<file path="config.mk">
export PLATFORM = ihp-sg13g2
export DESIGN_NAME = alu8_sequencer_flat
export DESIGN_NICKNAME = d
export VERILOG_FILES = /design/src/rtl/alu8_sequencer_if.sv /design/src/rtl/alu8_sequencer.sv /design/src/flat_wrapper.sv
export SDC_FILE = /design/constraint.sdc
export NUM_CORES = 1
export LEC_CHECK = 0
export BUFFER_PORTS_ARGS = -buffer_cell sg13g2_buf_2
export CAP_MARGIN = 30
export CORE_MARGIN = 20
export CORE_UTILIZATION = 45
export DETAILED_ROUTE_END_ITERATION = 10
export GPL_TIMING_DRIVEN = 0
export PLACE_DENSITY = 0.71
export SETUP_SLACK_MARGIN = 0.4
export SYNTH_ARGS = -nofsm -noshare
export SYNTH_HDL_FRONTEND = slang
export SYNTH_SLANG_ARGS = --single-unit
</file>
<file path="constraint.sdc">
create_clock -name clock -period 2.3 [get_ports clock]
set_input_delay 0.23 -clock clock [delete_from_list [all_inputs] [get_ports clock]]
set_output_delay 0.23 -clock clock [all_outputs]
set_load 0.1 [all_outputs]
</file>
<file path="src/rtl/alu8_sequencer_if.sv">
// Request/result and nibble-ALU bus for the 8-bit ALU sequencer.
// The slave side is the sequencer; the master side is decode plus the nibble ALU.
interface alu8_sequencer_if;
    logic       req_valid;
    logic       req_ready;
    logic [2:0] req_op;
    logic [7:0] req_a;
    logic [7:0] req_b;
    logic       req_cin;
    logic [3:0] alu_a;
    logic [3:0] alu_b;
    logic [2:0] alu_op;
    logic       alu_cin;
    logic [3:0] alu_out;
    logic       alu_z;
    logic       alu_c;
    logic       res_valid;
    logic [7:0] res_data;
    logic [3:0] res_flags;

    modport slave (
        input  req_valid, req_op, req_a, req_b, req_cin,
        input  alu_out, alu_z, alu_c,
        output req_ready, alu_a, alu_b, alu_op, alu_cin,
        output res_valid, res_data, res_flags
    );

    modport master (
        output req_valid, req_op, req_a, req_b, req_cin,
        output alu_out, alu_z, alu_c,
        input  req_ready, alu_a, alu_b, alu_op, alu_cin,
        input  res_valid, res_data, res_flags
    );
endinterface

</file>
<file path="src/rtl/alu8_sequencer.sv">
// Runs one 8-bit ALU op as two passes through a 4-bit nibble ALU,
// low nibble first, chaining the low carry/borrow into the high pass.
module alu8_sequencer (
    input  logic           clock,
    input  logic           reset,
    alu8_sequencer_if.slave bus
);
    localparam logic [2:0] OP_ADD = 3'd0;
    localparam logic [2:0] OP_ADC = 3'd1;
    localparam logic [2:0] OP_SUB = 3'd2;
    localparam logic [2:0] OP_SBC = 3'd3;
    localparam logic [2:0] OP_AND = 3'd4;
    localparam logic [2:0] OP_CP  = 3'd7;

    typedef enum logic [1:0] {IDLE, LOW, HIGH} state_t;

    state_t     state;
    logic [2:0] op_q;
    logic [7:0] a_q;
    logic [7:0] b_q;
    logic       cin_q;
    logic [3:0] lo_out;
    logic       lo_z;
    logic       lo_c;
    logic       res_valid_q;
    logic [7:0] res_data_q;
    logic [3:0] res_flags_q;

    logic       arith;
    logic       flag_z;
    logic       flag_n;
    logic       flag_h;
    logic       flag_c;

    assign bus.req_ready = (state == IDLE);
    assign bus.res_valid = res_valid_q;
    assign bus.res_data  = res_data_q;
    assign bus.res_flags = res_flags_q;

    always_comb begin
        bus.alu_a   = 4'h0;
        bus.alu_b   = 4'h0;
        bus.alu_op  = 3'd0;
        bus.alu_cin = 1'b0;
        unique case (state)
            LOW: begin
                bus.alu_a   = a_q[3:0];
                bus.alu_b   = b_q[3:0];
                bus.alu_op  = op_q;
                bus.alu_cin = (op_q == OP_ADC || op_q == OP_SBC) ? cin_q : 1'b0;
            end
            HIGH: begin
                bus.alu_a   = a_q[7:4];
                bus.alu_b   = b_q[7:4];
                bus.alu_cin = lo_c;
                // Plain add/sub become their carry forms so the chain works.
                if (op_q == OP_ADD)
                    bus.alu_op = OP_ADC;
                else if (op_q == OP_SUB)
                    bus.alu_op = OP_SBC;
                else
                    bus.alu_op = op_q;
            end
            default: ;
        endcase
    end

    always_comb begin
        arith  = (op_q inside {OP_ADD, OP_ADC, OP_SUB, OP_SBC, OP_CP});
        flag_z = bus.alu_z & lo_z;
        flag_n = (op_q inside {OP_SUB, OP_SBC, OP_CP});
        flag_h = arith ? lo_c : (op_q == OP_AND);
        flag_c = arith ? bus.alu_c : 1'b0;
    end

    always_ff @(posedge clock) begin
        if (reset) begin
            state       <= IDLE;
            op_q        <= 3'd0;
            a_q         <= 8'h00;
            b_q         <= 8'h00;
            cin_q       <= 1'b0;
            lo_out      <= 4'h0;
            lo_z        <= 1'b0;
            lo_c        <= 1'b0;
            res_valid_q <= 1'b0;
            res_data_q  <= 8'h00;
            res_flags_q <= 4'h0;
        end else begin
            res_valid_q <= 1'b0;
            unique case (state)
                IDLE: begin
                    if (bus.req_valid) begin
                        op_q  <= bus.req_op;
                        a_q   <= bus.req_a;
                        b_q   <= bus.req_b;
                        cin_q <= bus.req_cin;
                        state <= LOW;
                    end
                end
                LOW: begin
                    lo_out <= bus.alu_out;
                    lo_z   <= bus.alu_z;
                    lo_c   <= bus.alu_c;
                    state  <= HIGH;
                end
                HIGH: begin
                    res_valid_q <= 1'b1;
                    res_data_q  <= {bus.alu_out, lo_out};
                    res_flags_q <= {flag_z, flag_n, flag_h, flag_c};
                    state       <= IDLE;
                end
                default: state <= IDLE;
            endcase
        end
    end
endmodule
</file>
<file path="src/flat_wrapper.sv">
// flat-port wrapper written by rule: the top's interface ports become plain ports
module alu8_sequencer_flat 
  (clock, reset, bus_req_valid, bus_req_op, bus_req_a, bus_req_b, bus_req_cin, bus_alu_out, bus_alu_z, bus_alu_c, bus_req_ready, bus_alu_a, bus_alu_b, bus_alu_op, bus_alu_cin, bus_res_valid, bus_res_data, bus_res_flags);
  alu8_sequencer_if bus_i ();
  input  logic clock;
  input  logic reset;
  input wire logic [$bits(bus_i.req_valid)-1:0] bus_req_valid;
  input wire logic [$bits(bus_i.req_op)-1:0] bus_req_op;
  input wire logic [$bits(bus_i.req_a)-1:0] bus_req_a;
  input wire logic [$bits(bus_i.req_b)-1:0] bus_req_b;
  input wire logic [$bits(bus_i.req_cin)-1:0] bus_req_cin;
  input wire logic [$bits(bus_i.alu_out)-1:0] bus_alu_out;
  input wire logic [$bits(bus_i.alu_z)-1:0] bus_alu_z;
  input wire logic [$bits(bus_i.alu_c)-1:0] bus_alu_c;
  output wire logic [$bits(bus_i.req_ready)-1:0] bus_req_ready;
  output wire logic [$bits(bus_i.alu_a)-1:0] bus_alu_a;
  output wire logic [$bits(bus_i.alu_b)-1:0] bus_alu_b;
  output wire logic [$bits(bus_i.alu_op)-1:0] bus_alu_op;
  output wire logic [$bits(bus_i.alu_cin)-1:0] bus_alu_cin;
  output wire logic [$bits(bus_i.res_valid)-1:0] bus_res_valid;
  output wire logic [$bits(bus_i.res_data)-1:0] bus_res_data;
  output wire logic [$bits(bus_i.res_flags)-1:0] bus_res_flags;
  assign bus_i.req_valid = bus_req_valid;
  assign bus_i.req_op = bus_req_op;
  assign bus_i.req_a = bus_req_a;
  assign bus_i.req_b = bus_req_b;
  assign bus_i.req_cin = bus_req_cin;
  assign bus_i.alu_out = bus_alu_out;
  assign bus_i.alu_z = bus_alu_z;
  assign bus_i.alu_c = bus_alu_c;
  assign bus_req_ready = bus_i.req_ready;
  assign bus_alu_a = bus_i.alu_a;
  assign bus_alu_b = bus_i.alu_b;
  assign bus_alu_op = bus_i.alu_op;
  assign bus_alu_cin = bus_i.alu_cin;
  assign bus_res_valid = bus_i.res_valid;
  assign bus_res_data = bus_i.res_data;
  assign bus_res_flags = bus_i.res_flags;
  alu8_sequencer u_core (.clock(clock), .reset(reset), .bus(bus_i));
endmodule
</file>
==> tab_implementation.tex, run 1 <==
\begin{tabular}{lr}
\hline
Metric & Value \\
\hline
\multicolumn{2}{l}{\textbf{Placement}} \\
\quad Placed Instances & 326 \\
\quad Post-Place Worst Slack & 0.734 ns \\
\quad Placed Area & 4500 sq um \\
\quad Routability-driven placement congestion ratio & 0.496 \\
\quad Count of buffers from port buffering & 53 \\
\quad Final HPWL from detailed placement & 6100 um \\
\multicolumn{2}{l}{\textbf{Setup path}} \\
\quad Worst path slowest cell & sg13g2\_dfrbpq\_1 \\
\quad Cells along the critical path & nor2b\_1 > buf\_2 > buf\_1 > buf\_8 > buf\_1 > a22oi\_1 > inv\_1 > buf\_2 \\
\quad Sort of element at the start of the critical path & flip-flop \\
\quad Depth of the worst register-to-register path & 7 \\
\quad Largest stage delay on the critical path & 0.24 ns \\
\quad Maximum fanout along the worst path & 8 \\
\quad Endpoint kind of the worst setup timing path & output pin \\
\quad Arr. time, crit path & 1.54 ns \\
\quad Data required time of the critical path & 2.07 ns \\
\quad Critical path class & flip-flop to output pin \\
\multicolumn{2}{l}{\textbf{Drt}} \\
\quad Detail Route Antenna Nets & 0 \\
\quad Number of detailed-route iterations in the first pass & 4 \\
\quad Initial detailed-routing violation count & 72 \\
\quad Detailed-route via count & 1767 \\
\quad Post-DR wirelength/cell & 22.4 um \\
\quad Final routed wirelength across all metal layers & 7660 um \\
\quad Number of remaining DRC errors & 0 \\
\quad Average via count per standard cell & 5.17 \\
\multicolumn{2}{l}{\textbf{STA}} \\
\quad Unrepaired setup endpoints after global routing & false \\
\quad Clock tree skew after final layout & 0.00501 ns \\
\quad Slew headroom & 0.911 \\
\quad Setup TNS & 0 ns \\
\quad Max-slew violations & 0 \\
\quad Highest clock rate & 565 MHz \\
\quad Final worst-path setup slack & 0.530 ns \\
\quad Final Hold Vio Count & 0 \\
\quad Final setup violation count & 0 \\
\quad Worst-margin pin slew & 0.224 ns \\
\quad Max-fanout violation count & 0 \\
\quad Shortest clock period the worst path allows after layout & 1.77 ns \\
\quad Period utilization & 0.770 \\
\quad Worst hold-check slack & 0.169 ns \\
\multicolumn{2}{l}{\textbf{Logic synthesis}} \\
\quad Sequential share of the synthesized area & 0.557 \\
\quad Cell Area, Synth & 3610 sq um \\
\quad Top area cells in the synthesized netlist & sg13g2\_dfrbpq\_1 56\%, sg13g2\_a21oi\_1 9.6\%, sg13g2\_nand2\_1 6.6\%, sg13g2\_o21ai\_1 6.0\%, sg13g2\_nand3\_1 5.3\% \\
\quad Average size of a mapped cell & 16.7 sq um \\
\quad Area fraction in and, or, nand and nor cells after synthesis & 0.153 \\
\quad Area share of the largest cell type after synthesis & 0.557 \\
\quad Xor/xnor share of the synthesized area & 0 \\
\quad Portion of netlist area occupied by mux cells & 0 \\
\quad Library cells used by synthesis & 24 \\
\quad Mapped Cells & 216 \\
\quad Post-synthesis register bit count & 41 \\
\quad Largest area contributor in the netlist & sg13g2\_dfrbpq\_1 \\
\quad Count of yosys warnings during synthesis & 1 \\
\quad Area fraction in compound gates after synthesis & 0.191 \\
\quad Dominant combinational cell family by area after synthesis & compound AO/OA/AOI/OAI gates \\
\multicolumn{2}{l}{\textbf{CTS}} \\
\quad Post-CTS setup buffer count & 0 \\
\quad Number of buffers added by the clock tree synthesis step & 9 \\
\quad Clock Latency Late Sink & 0.23 ns \\
\quad Number of clock sinks & 41 \\
\quad Hold-fix buffers, CTS & 0 \\
\quad Quantity of gates resized following cts & 0 \\
\quad Clock Tree Root & sg13g2\_buf\_4 \\
\quad Clock tree from TritonCTS & done \\
\quad Clock tree buffer depth & 2 \\
\quad Number of levels the H-tree was split into & 3 \\
\quad Clock-pin slew reported for the worst setup and hold paths after clock tree synthesis & 0.05 ns \\
\multicolumn{2}{l}{\textbf{Die}} \\
\quad Standard-cell rows & 22 \\
\quad Tapcell count & 0 \\
\quad Area of the die & 16800 sq um \\
\quad Initial standard-cell utilization of the core & 0.486 \\
\quad Core box area & 7420 sq um \\
\quad Width of the chip & 130 um \\
\quad Die Height & 130 um \\
\quad IO Count & 55 \\
\multicolumn{2}{l}{\textbf{Final layout}} \\
\quad Post-Layout Cell Count & 342 \\
\quad Area used by multi-input combinational logic & 1240 sq um \\
\quad Post-route design area & 4680 sq um \\
\quad Post-layout nets & 366 \\
\quad Growth of design area from synthesis to finish & 29.8\% \\
\quad Area taken by flip-flops and latches & 2010 sq um \\
\quad Final core utilization & 0.630 \\
\quad Antenna cell count & 0 \\
\quad Fraction of layout instances using a drive strength above 1 & 0.225 \\
\quad Fill cell count & 401 \\
\multicolumn{2}{l}{\textbf{Worst hold path}} \\
\quad Cells on Worst Hold Path & 3 \\
\quad Worst Hold Class & input pin to flip-flop \\
\multicolumn{2}{l}{\textbf{Pwr}} \\
\quad Pwr Density & 320 nW/um\^{}2 \\
\quad Static Leakage & 194 nW \\
\quad Largest voltage drop on the vdd net & 3140 uV \\
\quad Tot Pwr & 1.50 mW \\
\multicolumn{2}{l}{\textbf{Run}} \\
\quad Max\_cap viols & 0 \\
\multicolumn{2}{l}{\textbf{Global route}} \\
\quad Initial antenna violation count & 0 \\
\quad Global route total overflow & 0 \\
\quad Via count of the first global-routing pass & 1798 \\
\quad GRT Overall Usage & 0.0662 \\
\quad Global-route wire length before repair & 11600 um \\
\quad Maximum number of pins on one net before global-route repair & 9 \\
\multicolumn{2}{l}{\textbf{Status}} \\
\quad Run status & finished, final reports clean \\
\hline
\end{tabular}
==> state kept, by name, indices dropped and copies added, names as in the netlist, 2 cells and up <==
| register | cells |
|---|---|
| u_core.bus.res_flags | 4 |
| u_core.state | 2 |
| u_core.op_q | 3 |
| u_core.bus.res_data | 8 |
| u_core.b_q | 8 |
| u_core.a_q | 8 |
| u_core.lo_out | 4 |
==> critical path: cells and delay by family, from the launching register on <==
family,cells,cell delay [ns]
AOI/OAI and AO/OA,1,0.10
buffers and inverters,6,0.84
DFF,1,0.24
and+or+nand+nor,1,0.13
==> kinds of logic after synthesis <==
group           Yosys count
simple gates             66
flops                    41
buf+inv                  35
other cells               1
compound gates           73
==> cell usage after synthesis <==
cell type and n:
sg13g2_a21o_1 2, sg13g2_a21oi_1 38, sg13g2_a221oi_1 1, sg13g2_a22oi_1 8, sg13g2_buf_1 7, sg13g2_buf_2 4
sg13g2_buf_4 3, sg13g2_buf_8 5, sg13g2_dfrbpq_1 41, sg13g2_inv_1 15, sg13g2_inv_8 1, sg13g2_nand2_1 33
sg13g2_nand2b_1 1, sg13g2_nand2b_2 1, sg13g2_nand3_1 21, sg13g2_nand3b_1 2, sg13g2_nand4_1 1, sg13g2_nor2_1 2
sg13g2_nor2b_1 2, sg13g2_nor2b_2 1, sg13g2_nor3_1 1, sg13g2_o21ai_1 24, sg13g2_or2_1 1, sg13g2_tiehi 1
==> where the power goes <==
group,internal [mW],total (mW),switching [mW]
Combinational,0.0596,0.168,0.108
Sequential,1.00,1.01,0.0126
Clock,0.153,0.319,0.166
Total,1.21,1.50,0.287
==> cell usage in the layout (no fill, tap or decap) <==
| cell | Yosys | layout |
|---|---|---|
| sg13g2_a221oi_1 | 1 | 1 |
| sg13g2_nand3b_1 | 2 | 2 |
| sg13g2_inv_1 | 15 | 22 |
| sg13g2_inv_8 | 1 | 1 |
| sg13g2_nand4_1 | 1 | 1 |
| sg13g2_a22oi_1 | 8 | 8 |
| sg13g2_nand2b_2 | 1 | 1 |
| sg13g2_nor2_1 | 2 | 2 |
| sg13g2_dfrbpq_1 | 41 | 41 |
| sg13g2_nor2b_1 | 2 | 2 |
| sg13g2_nand2_1 | 33 | 33 |
| sg13g2_nor2b_2 | 1 | 1 |
| sg13g2_buf_2 | 4 | 55 |
| sg13g2_nor3_1 | 1 | 1 |
| sg13g2_o21ai_1 | 24 | 24 |
| sg13g2_nand2b_1 | 1 | 1 |
| sg13g2_a21oi_1 | 38 | 38 |
| sg13g2_buf_1 | 7 | 24 |
| sg13g2_tiehi | 1 | 41 |
| sg13g2_buf_4 | 3 | 14 |
| sg13g2_nand3_1 | 21 | 21 |
| sg13g2_buf_8 | 5 | 5 |
| sg13g2_a21o_1 | 2 | 2 |
| sg13g2_or2_1 | 1 | 1 |
==> worst paths after layout <==
| path | from | slack, ns | endpoint |
|---|---|---|---|
| worst max-delay path | u_core.state[0] | 0.53 | bus_alu_a[2] |
| worst max register to register | u_core.state[0] | 1.26 | u_core.b_q[4] |
| worst min register to register | u_core.bus.res_flags[2] | 0.30 | u_core.bus.res_flags[2] |
| worst min-delay path | bus_req_a[1] | 0.17 | u_core.a_q[1] |
==> per-layer routing <==
| metal | up-vias | part of all wire | global-route usage | wire length (um) |
|---|---|---|---|---|
| Metal5 | - | 0 | 0 | 0 |
| Metal4 | 0 | 0.017 | 0 | 130 |
| Metal3 | 27 | 0.45 | 0.103 | 3440 |
| Metal2 | 764 | 0.53 | 0.170 | 4080 |
| Metal1 | 976 | - | - | - |
==> cell type report <==
class / instances / share of cell area
plain buffers: 19 / 0.0531
clock buffers: 9 / 0.0279
repair buffers: 70 / 0.131
tie cells: 41 / 0.0636
flip-flops and latches: 41 / 0.429
inverters: 16 / 0.0213
multi-input cells: 139 / 0.266
clock inverters: 7 / 0.00814
Power figures use the tool's default switching activity.
==> inputs of run 2 (changes only) <==
PLACE_DENSITY = 0.74   (was 0.71)
clock period = 1.5 ns   (was 2.3 ns; I/O delays follow)
==> run 2 against run 1 <==
Compared with the run above: sequential cell count is the same; global-route usage grew 0.60 points; total power grew 60%; combinational power grew 110%; die area is the same; largest cell class unchanged; largest power group unchanged; highest routed layer unchanged.
==> tab_implementation.tex, run 2 (synthesized netlist as in run 1, its figures left out) <==
\begin{tabular}{lr}
\hline
Metric & Value \\
\hline
\multicolumn{2}{l}{\textbf{STA}} \\
\quad Worst hold-check slack & 0.0888 ns (was 0.169 ns) \\
\quad Worst-margin pin slew & 0.217 ns (was 0.224 ns) \\
\quad Max-slew violations & 0 (unchanged) \\
\quad Final Hold Vio Count & 0 (unchanged) \\
\quad Highest clock rate & 800 MHz \\
\quad Final setup violation count & 0 (unchanged) \\
\quad Slew headroom & 0.913 (was 0.911) \\
\quad Shortest clock period the worst path allows after layout & 1.25 ns \\
\quad Unrepaired setup endpoints after global routing & true (was false) \\
\quad Period utilization & 0.834 \\
\quad Clock tree skew after final layout & 0.00794 ns (was 0.00501 ns) \\
\quad Max-fanout violation count & 0 (unchanged) \\
\quad Setup TNS & 0 ns (unchanged) \\
\multicolumn{2}{l}{\textbf{Final layout}} \\
\quad Antenna cell count & 0 (unchanged) \\
\quad Post-route design area & 5310 sq um (was 4680 sq um) \\
\quad Most common library cell in the layout ignoring fill and taps & sg13g2\_buf\_2 (unchanged) \\
\quad Commonest non-fill, non-tap cells in the layout & 46 x sg13g2\_buf\_2, 41 x sg13g2\_tiehi, 39 x sg13g2\_dfrbpq\_1 (was 55 x sg13g2\_buf\_2, 41 x sg13g2\_dfrbpq\_1, 41 x sg13g2\_tiehi) \\
\quad Post-Layout Cell Count & 360 (was 342) \\
\quad Post-layout nets & 384 (was 366) \\
\quad Fraction of layout instances using a drive strength above 1 & 0.269 (was 0.225) \\
\quad Fill cell count & 355 (was 401) \\
\quad Growth of design area from synthesis to finish & 47.1\% (was 29.8\%) \\
\quad Final core utilization & 0.715 (was 0.630) \\
\multicolumn{2}{l}{\textbf{Pwr}} \\
\quad Largest voltage drop on the vdd net & 5350 uV (was 3140 uV) \\
\quad Static Leakage & 173 nW (was 194 nW) \\
\quad Pwr Density & 452 nW/um\^{}2 (was 320 nW/um\^{}2) \\
\multicolumn{2}{l}{\textbf{Placement}} \\
\quad Placed Instances & 326 (unchanged) \\
\quad Placed Area & 4510 sq um (was 4500 sq um) \\
\quad Count of buffers from port buffering & 53 (unchanged) \\
\quad Routability-driven placement congestion ratio & 0.513 (was 0.496) \\
\quad Final HPWL from detailed placement & 6180 um (was 6100 um) \\
\multicolumn{2}{l}{\textbf{Die}} \\
\quad Area of the die & 16800 sq um (unchanged) \\
\quad Initial standard-cell utilization of the core & 0.486 (unchanged) \\
\quad Width of the chip & 130 um (unchanged) \\
\quad Core box area & 7420 sq um (unchanged) \\
\quad Standard-cell rows & 22 (unchanged) \\
\quad Tapcell count & 0 (unchanged) \\
\quad IO Count & 55 (unchanged) \\
\quad Die Height & 130 um (unchanged) \\
\multicolumn{2}{l}{\textbf{Global route}} \\
\quad Global route total overflow & 0 (unchanged) \\
\quad GR Layer Usage Metal2 & 0.196 (was 0.170) \\
\quad Global-route wire length before repair & 12700 um (was 11600 um) \\
\quad Routing layer with the top usage in global route & Metal2 (unchanged) \\
\quad GRT Overall Usage & 0.0722 (was 0.0662) \\
\quad Initial antenna violation count & 0 (unchanged) \\
\quad Metal4 track demand over resource in global routing & 0 (unchanged) \\
\quad Metal3 layer usage reported by global route & 0.105 (was 0.103) \\
\quad Maximum number of pins on one net before global-route repair & 9 (unchanged) \\
\quad Via count of the first global-routing pass & 1946 (was 1798) \\
\multicolumn{2}{l}{\textbf{CTS}} \\
\quad Clock Tree Root & sg13g2\_buf\_4 (unchanged) \\
\quad Hold-fix buffers, CTS & 0 (unchanged) \\
\quad Number of clock sinks & 41 (unchanged) \\
\quad Clock Latency Late Sink & 0.23 ns (about the same) \\
\quad Number of buffers added by the clock tree synthesis step & 9 (unchanged) \\
\quad Clock tree buffer depth & 2 (unchanged) \\
\quad Clock tree from TritonCTS & done (unchanged) \\
\quad Number of levels the H-tree was split into & 3 (unchanged) \\
\quad Clock-pin slew reported for the worst setup and hold paths after clock tree synthesis & 0.05 ns (about the same) \\
\multicolumn{2}{l}{\textbf{Setup path}} \\
\quad Data required time of the critical path & 1.35 ns (was 2.07 ns) \\
\quad Maximum fanout along the worst path & 8 (unchanged) \\
\quad Endpoint kind of the worst setup timing path & output pin (unchanged) \\
\quad Critical path class & flip-flop to output pin (unchanged) \\
\quad Arr. time, crit path & 1.10 ns (was 1.54 ns) \\
\quad Sort of element at the start of the critical path & flip-flop (unchanged) \\
\multicolumn{2}{l}{\textbf{Worst hold path}} \\
\quad Worst Hold Class & input pin to flip-flop (unchanged) \\
\multicolumn{2}{l}{\textbf{Run}} \\
\quad Max\_cap viols & 0 (unchanged) \\
\multicolumn{2}{l}{\textbf{Drt}} \\
\quad Final routed wirelength across all metal layers & 8390 um (was 7660 um) \\
\quad Initial detailed-routing violation count & 77 (was 72) \\
\quad Post-DR wirelength/cell & 23.3 um (was 22.4 um) \\
\quad Detail Route Antenna Nets & 0 (unchanged) \\
\quad Number of remaining DRC errors & 0 (unchanged) \\
\quad Detailed-route via count & 1887 (was 1767) \\
\quad Average via count per standard cell & 5.24 (was 5.17) \\
\quad Number of detailed-route iterations in the first pass & 4 (unchanged) \\
\multicolumn{2}{l}{\textbf{Status}} \\
\quad Run status & finished, final reports clean (unchanged) \\
\hline
\end{tabular}
==> run 2: repair_timing <==
action / CTS / global route
gates resized for setup: 48 / 17
setup buffers: 16 / 2
hold endpoints to repair: 0 / 0
pin swaps: 10 / 15
gates cloned: 0 / 0
setup endpoints to repair: 13 / 29
==> run 2: metal layers <==
metal   wire (um)  part of all wire  up-vias
Metal2       4640              0.55      820
Metal5          0                 0        -
Metal4        260             0.031        0
Metal3       3490              0.42       55
Metal1          -                 -     1012
==> run 2: report_power, final <==
| part | switching (mW) | internal, mW |
|---|---|---|
| clock network | 0.259 | 0.234 |
| registers | 0.0187 | 1.53 |
| logic | 0.186 | 0.165 |
==> run 2: worst max-delay path, stage by stage (launching register included) <==
cell	delay [ns]
sg13g2_dfrbpq_2	0.20
sg13g2_nor2b_1	0.07
sg13g2_buf_2	0.08
sg13g2_buf_8	0.08
sg13g2_buf_16	0.07
sg13g2_buf_16	0.07
sg13g2_a22oi_1	0.09
sg13g2_inv_1	0.08
sg13g2_buf_8	0.12
==> run 2: layout make-up <==
type	instances	area [sq um]	share of cell area
buffer	19	310	0.0585
timing repair buffer	88	1160	0.219
inverter	16	103	0.0195
clock buffer	9	131	0.0246
clock inverter	7	38.1	0.00718
multi-input combinational	139	1250	0.236
tie	41	298	0.0561
sequential	41	2010	0.379
==> run 2: final timing paths <==
check                               start                       to  slack (ns)  cells past startpoint
hold / removal              bus_req_op[0]           u_core.op_q[0]        0.09                      3
setup / recovery          u_core.state[0]             bus_alu_b[0]        0.25                      8
setup reg to reg          u_core.state[1]           u_core.op_q[2]        0.42                     10
hold reg to reg   u_core.bus.res_flags[2]  u_core.bus.res_flags[2]        0.30                      2
==> run 2: through the flow <==
| stage | power [mW] | worst slack (ns) |
|---|---|---|
| 6_report | 2.40 | 0.250 |
| 5_1_grt | 2.47 | 0.190 |
| 4_1_cts | 2.38 | 0.259 |
| 3_5_place_dp | 1.83 | 0.0634 |
| 3_3_place_gp | 1.81 | 0.438 |
| 2_1_floorplan | 1.75 | 0.155 |
==> inputs of run 3 (changes only) <==
ABC_AREA = 1   (was not set)
PLACE_DENSITY = 0.71   (was 0.74)
clock period = 1.3 ns   (was 1.5 ns; I/O delays follow)
==> run 3 against run 2 <==
Compared with the run above: first-iteration DRC count grew 66%; clock power increased by 18%; clock skew decreased by 0.0035 ns; global-route usage fell by 0.27 points; utilization up 4.6 points; sequential cell count unchanged; synthesized cell count rose by 0.46%; total power grew 25%; final cell count is 3.9% higher; critical path depth fell by 1; setup slack worse by 0.22 ns; critical endpoint is now bus_alu_cin.
==> tab_implementation.tex, run 3 <==
\begin{tabular}{lr}
\hline
Metric & Value \\
\hline
\multicolumn{2}{l}{\textbf{Final layout}} \\
\quad Post-Layout Cell Count & 374 (was 360) \\
\quad Final core utilization & 0.761 (was 0.715) \\
\quad Commonest non-fill, non-tap cells in the layout & 50 x sg13g2\_buf\_2, 41 x sg13g2\_tiehi, 40 x sg13g2\_nor2\_2 (was 46 x sg13g2\_buf\_2, 41 x sg13g2\_tiehi, 39 x sg13g2\_dfrbpq\_1) \\
\quad Most common library cell in the layout ignoring fill and taps & sg13g2\_buf\_2 (unchanged) \\
\quad Post-route design area & 5940 sq um (was 5310 sq um) \\
\quad Antenna cell count & 0 (unchanged) \\
\quad Post-layout nets & 398 (was 384) \\
\quad Growth of design area from synthesis to finish & 62.8\% (was 47.1\%) \\
\quad Fraction of layout instances using a drive strength above 1 & 0.479 (was 0.269) \\
\quad Fill cell count & 310 (was 355) \\
\multicolumn{2}{l}{\textbf{Global route}} \\
\quad GRT Overall Usage & 0.0695 (was 0.0722) \\
\quad Global route total overflow & 0 (unchanged) \\
\quad Maximum number of pins on one net before global-route repair & 9 (unchanged) \\
\quad Via count of the first global-routing pass & 1867 (was 1946) \\
\quad Global-route wire length before repair & 12900 um (was 12700 um) \\
\quad Initial antenna violation count & 0 (unchanged) \\
\multicolumn{2}{l}{\textbf{Drt}} \\
\quad Final routed wirelength across all metal layers & 9490 um (was 8390 um) \\
\quad Initial detailed-routing violation count & 128 (was 77) \\
\quad Detailed-route via count & 1920 (was 1887) \\
\quad Post-DR wirelength/cell & 25.4 um (was 23.3 um) \\
\quad Number of remaining DRC errors & 0 (unchanged) \\
\quad Detail Route Antenna Nets & 0 (unchanged) \\
\quad Average via count per standard cell & 5.13 (was 5.24) \\
\quad Number of detailed-route iterations in the first pass & 4 (unchanged) \\
\multicolumn{2}{l}{\textbf{Setup path}} \\
\quad Endpoint kind of the worst setup timing path & output pin (unchanged) \\
\quad Cell family with most CP delay & simple AND/OR/NAND/NOR gates (was buffers and inverters) \\
\quad Critical path class & flip-flop to output pin (unchanged) \\
\quad Count of buffering cells on the critical path with inverters included & 4 (was 6) \\
\quad Crit path top cell by count & sg13g2\_buf\_8 \\
\quad Maximum fanout along the worst path & 8 (unchanged) \\
\quad Sort of element at the start of the critical path & flip-flop (unchanged) \\
\quad Largest stage delay on the critical path & 0.21 ns (was 0.20 ns) \\
\quad Arr. time, crit path & 1.14 ns (was 1.10 ns) \\
\quad Cells along the critical path & inv\_4 > nor2\_2 > buf\_8 > buf\_16 > nand4\_1 > nand2\_2 > buf\_8 (was nor2b\_1 > buf\_2 > buf\_8 > buf\_16 > buf\_16 > a22oi\_1 > inv\_1 > buf\_8) \\
\quad Worst path slowest cell & sg13g2\_dfrbpq\_2 (unchanged) \\
\quad Data required time of the critical path & 1.17 ns (was 1.35 ns) \\
\multicolumn{2}{l}{\textbf{STA}} \\
\quad Final Hold Vio Count & 0 (unchanged) \\
\quad Shortest clock period the worst path allows after layout & 1.27 ns \\
\quad Clock tree skew after final layout & 0.00444 ns (was 0.00794 ns) \\
\quad Worst hold-check slack & 0.0715 ns (was 0.0888 ns) \\
\quad Slew headroom & 0.896 (was 0.913) \\
\quad Final worst-path setup slack & 0.0303 ns (was 0.250 ns) \\
\quad Period utilization & 0.977 \\
\quad Setup TNS & 0 ns (unchanged) \\
\quad Highest clock rate & 788 MHz \\
\quad Unrepaired setup endpoints after global routing & true (unchanged) \\
\quad Max-slew violations & 0 (unchanged) \\
\quad Max-fanout violation count & 0 (unchanged) \\
\quad Worst-margin pin slew & 0.260 ns (was 0.217 ns) \\
\quad Final setup violation count & 0 (unchanged) \\
\multicolumn{2}{l}{\textbf{Die}} \\
\quad Width of the chip & 130 um (about the same) \\
\quad Area of the die & 16900 sq um (was 16800 sq um) \\
\quad Core box area & 7800 sq um (was 7420 sq um) \\
\quad Standard-cell rows & 23 (was 22) \\
\quad Initial standard-cell utilization of the core & 0.467 (was 0.486) \\
\quad Die Height & 130 um (about the same) \\
\quad IO Count & 55 (unchanged) \\
\quad Tapcell count & 0 (unchanged) \\
\multicolumn{2}{l}{\textbf{Run}} \\
\quad Max\_cap viols & 0 (unchanged) \\
\multicolumn{2}{l}{\textbf{Pwr}} \\
\quad Fraction of power spent switching nets & 0.221 (was 0.194) \\
\quad Clock network power share & 0.193 (was 0.206) \\
\quad Relative contribution of sequential cells to total power & 0.612 (was 0.648) \\
\quad Pwr Density & 507 nW/um\^{}2 (was 452 nW/um\^{}2) \\
\quad Largest voltage drop on the vdd net & 5500 uV (was 5350 uV) \\
\quad Net load switching power & 664 uW (was 464 uW) \\
\quad Static Leakage & 179 nW (was 173 nW) \\
\quad Combinational power share & 0.196 (was 0.147) \\
\quad Tot Pwr & 3.01 mW (was 2.40 mW) \\
\quad Internal power & 2.35 mW (was 1.93 mW) \\
\multicolumn{2}{l}{\textbf{Logic synthesis}} \\
\quad Cell Area, Synth & 3650 sq um (was 3610 sq um) \\
\quad Post-synthesis register bit count & 41 (unchanged) \\
\quad Most frequent cell after synthesis & sg13g2\_nor2\_1 (was sg13g2\_dfrbpq\_1) \\
\quad Area share of the largest cell type after synthesis & 0.551 (was 0.557) \\
\quad Synth cell count leaders & 48 x sg13g2\_nor2\_1, 41 x sg13g2\_dfrbpq\_1, 23 x sg13g2\_inv\_1, 23 x sg13g2\_o21ai\_1 (was 41 x sg13g2\_dfrbpq\_1, 38 x sg13g2\_a21oi\_1, 33 x sg13g2\_nand2\_1) \\
\quad Sequential share of the synthesized area & 0.551 (was 0.557) \\
\quad Count of yosys warnings during synthesis & 1 (unchanged) \\
\quad Top area cells in the synthesized netlist & sg13g2\_dfrbpq\_1 55\%, sg13g2\_nor2\_1 9.6\%, sg13g2\_nor3\_2 9.0\%, sg13g2\_o21ai\_1 5.7\%, sg13g2\_a21oi\_1 5.0\% (was sg13g2\_dfrbpq\_1 56\%, sg13g2\_a21oi\_1 9.6\%, sg13g2\_nand2\_1 6.6\%, sg13g2\_o21ai\_1 6.0\%, sg13g2\_nand3\_1 5.3\%) \\
\quad Average size of a mapped cell & 16.8 sq um (was 16.7 sq um) \\
\quad Library cells used by synthesis & 19 (was 24) \\
\quad Largest area contributor in the netlist & sg13g2\_dfrbpq\_1 (unchanged) \\
\quad Mapped Cells & 217 (was 216) \\
\quad Post-synth top flop & sg13g2\_dfrbpq\_1 (unchanged) \\
\multicolumn{2}{l}{\textbf{Placement}} \\
\quad Placed Instances & 322 (was 326) \\
\quad Final HPWL from detailed placement & 6000 um (was 6180 um) \\
\quad Count of buffers from port buffering & 53 (unchanged) \\
\quad Placed Area & 4610 sq um (was 4510 sq um) \\
\quad Routability-driven placement congestion ratio & 0.501 (was 0.513) \\
\quad Post-Place Worst Slack & 0.0565 ns (was 0.0634 ns) \\
\multicolumn{2}{l}{\textbf{Worst hold path}} \\
\quad Worst Hold Class & input pin to flip-flop (unchanged) \\
\multicolumn{2}{l}{\textbf{CTS}} \\
\quad Clock-pin slew reported for the worst setup and hold paths after clock tree synthesis & 0.05 ns (about the same) \\
\quad Clock Tree Root & sg13g2\_buf\_4 (unchanged) \\
\quad Clock tree from TritonCTS & done (unchanged) \\
\quad Number of clock sinks & 41 (unchanged) \\
\quad Number of buffers added by the clock tree synthesis step & 9 (unchanged) \\
\quad Clock tree buffer depth & 2 (unchanged) \\
\quad Number of levels the H-tree was split into & 3 (unchanged) \\
\quad Clock Latency Late Sink & 0.23 ns (about the same) \\
\multicolumn{2}{l}{\textbf{Status}} \\
\quad Run status & finished, final reports clean (unchanged) \\
\hline
\end{tabular}
[run 3: changes by cell type after synthesis, moves of 7 or more]
cell	previous run	this run
sg13g2_nor2_1	2	48
sg13g2_nor3_2	0	20
sg13g2_nand3_1	21	2
sg13g2_a21oi_1	38	20
sg13g2_nand2_1	33	16
sg13g2_a22oi_1	8	0
sg13g2_inv_1	15	23
sg13g2_buf_1	7	0
[run 3: cell families after synthesis]
group,after synthesis,synth area share
flops,41,0.551
simple gates,93,0.243
other cells,1,0.00199
buf+inv,38,0.0940
compound gates,44,0.110
[run 3: timing repair]
| item | 4_1_cts | 5_1_grt |
|---|---|---|
| gates resized for setup | 96 | 22 |
| setup endpoints to repair | 39 | 46 |
| pin swaps | 13 | 11 |
| hold buffers | 0 | 0 |
| setup buffers | 22 | 14 |
[run 3: final cells by class]
cell class                      instances  area (sq um)  share of cell area
Tie cell                               41           298              0.0501
Inverter                               25           161              0.0272
Multi-Input combinational cell        137          1480               0.250
Clock inverter                          7          38.1             0.00642
Sequential cell                        41          2010               0.339
Buffer                                 13           310              0.0522
Timing Repair Buffer                  101          1510               0.254
Clock buffer                            9           131              0.0220
[run 3: worst reg2reg max path, delay by kind of cell (launching register included)]
kind,cells,stage delay (ns)
AND/OR/NAND/NOR,4,0.30
buffers and inverters,6,0.44
flip-flops,1,0.21
[run 3: power groups by stage]
stage / sequential (mW) / combinational [mW] / clock (mW)
2_1_floorplan: 1.89 / 0.240 / 0
3_5_place_dp: 1.86 / 0.385 / 0
5_1_grt: 1.84 / 0.622 / 0.641
3_3_place_gp: 1.85 / 0.369 / 0
4_1_cts: 1.84 / 0.524 / 0.592
6_report: 1.84 / 0.589 / 0.580
[run 3: routing by layer]
| metal | wire, um | global-route usage | share of wire |
|---|---|---|---|
| Metal2 | 5580 | 0.195 | 0.59 |
| Metal3 | 3470 | 0.0962 | 0.37 |
| Metal4 | 439 | 0 | 0.046 |
| Metal5 | 0 | 0 | 0 |
[run 3: worst paths after layout]
path	startpoint	slack, ns	end	cells past startpoint
worst max-delay path	u_core.state[0]	0.03	bus_alu_cin	7
worst min-delay path	bus_alu_z	0.07	u_core.lo_z	3
worst max register to register	u_core.state[0]	0.23	u_core.op_q[0]	10
worst min register to register	u_core.bus.res_data[2]	0.29	u_core.bus.res_data[2]	2
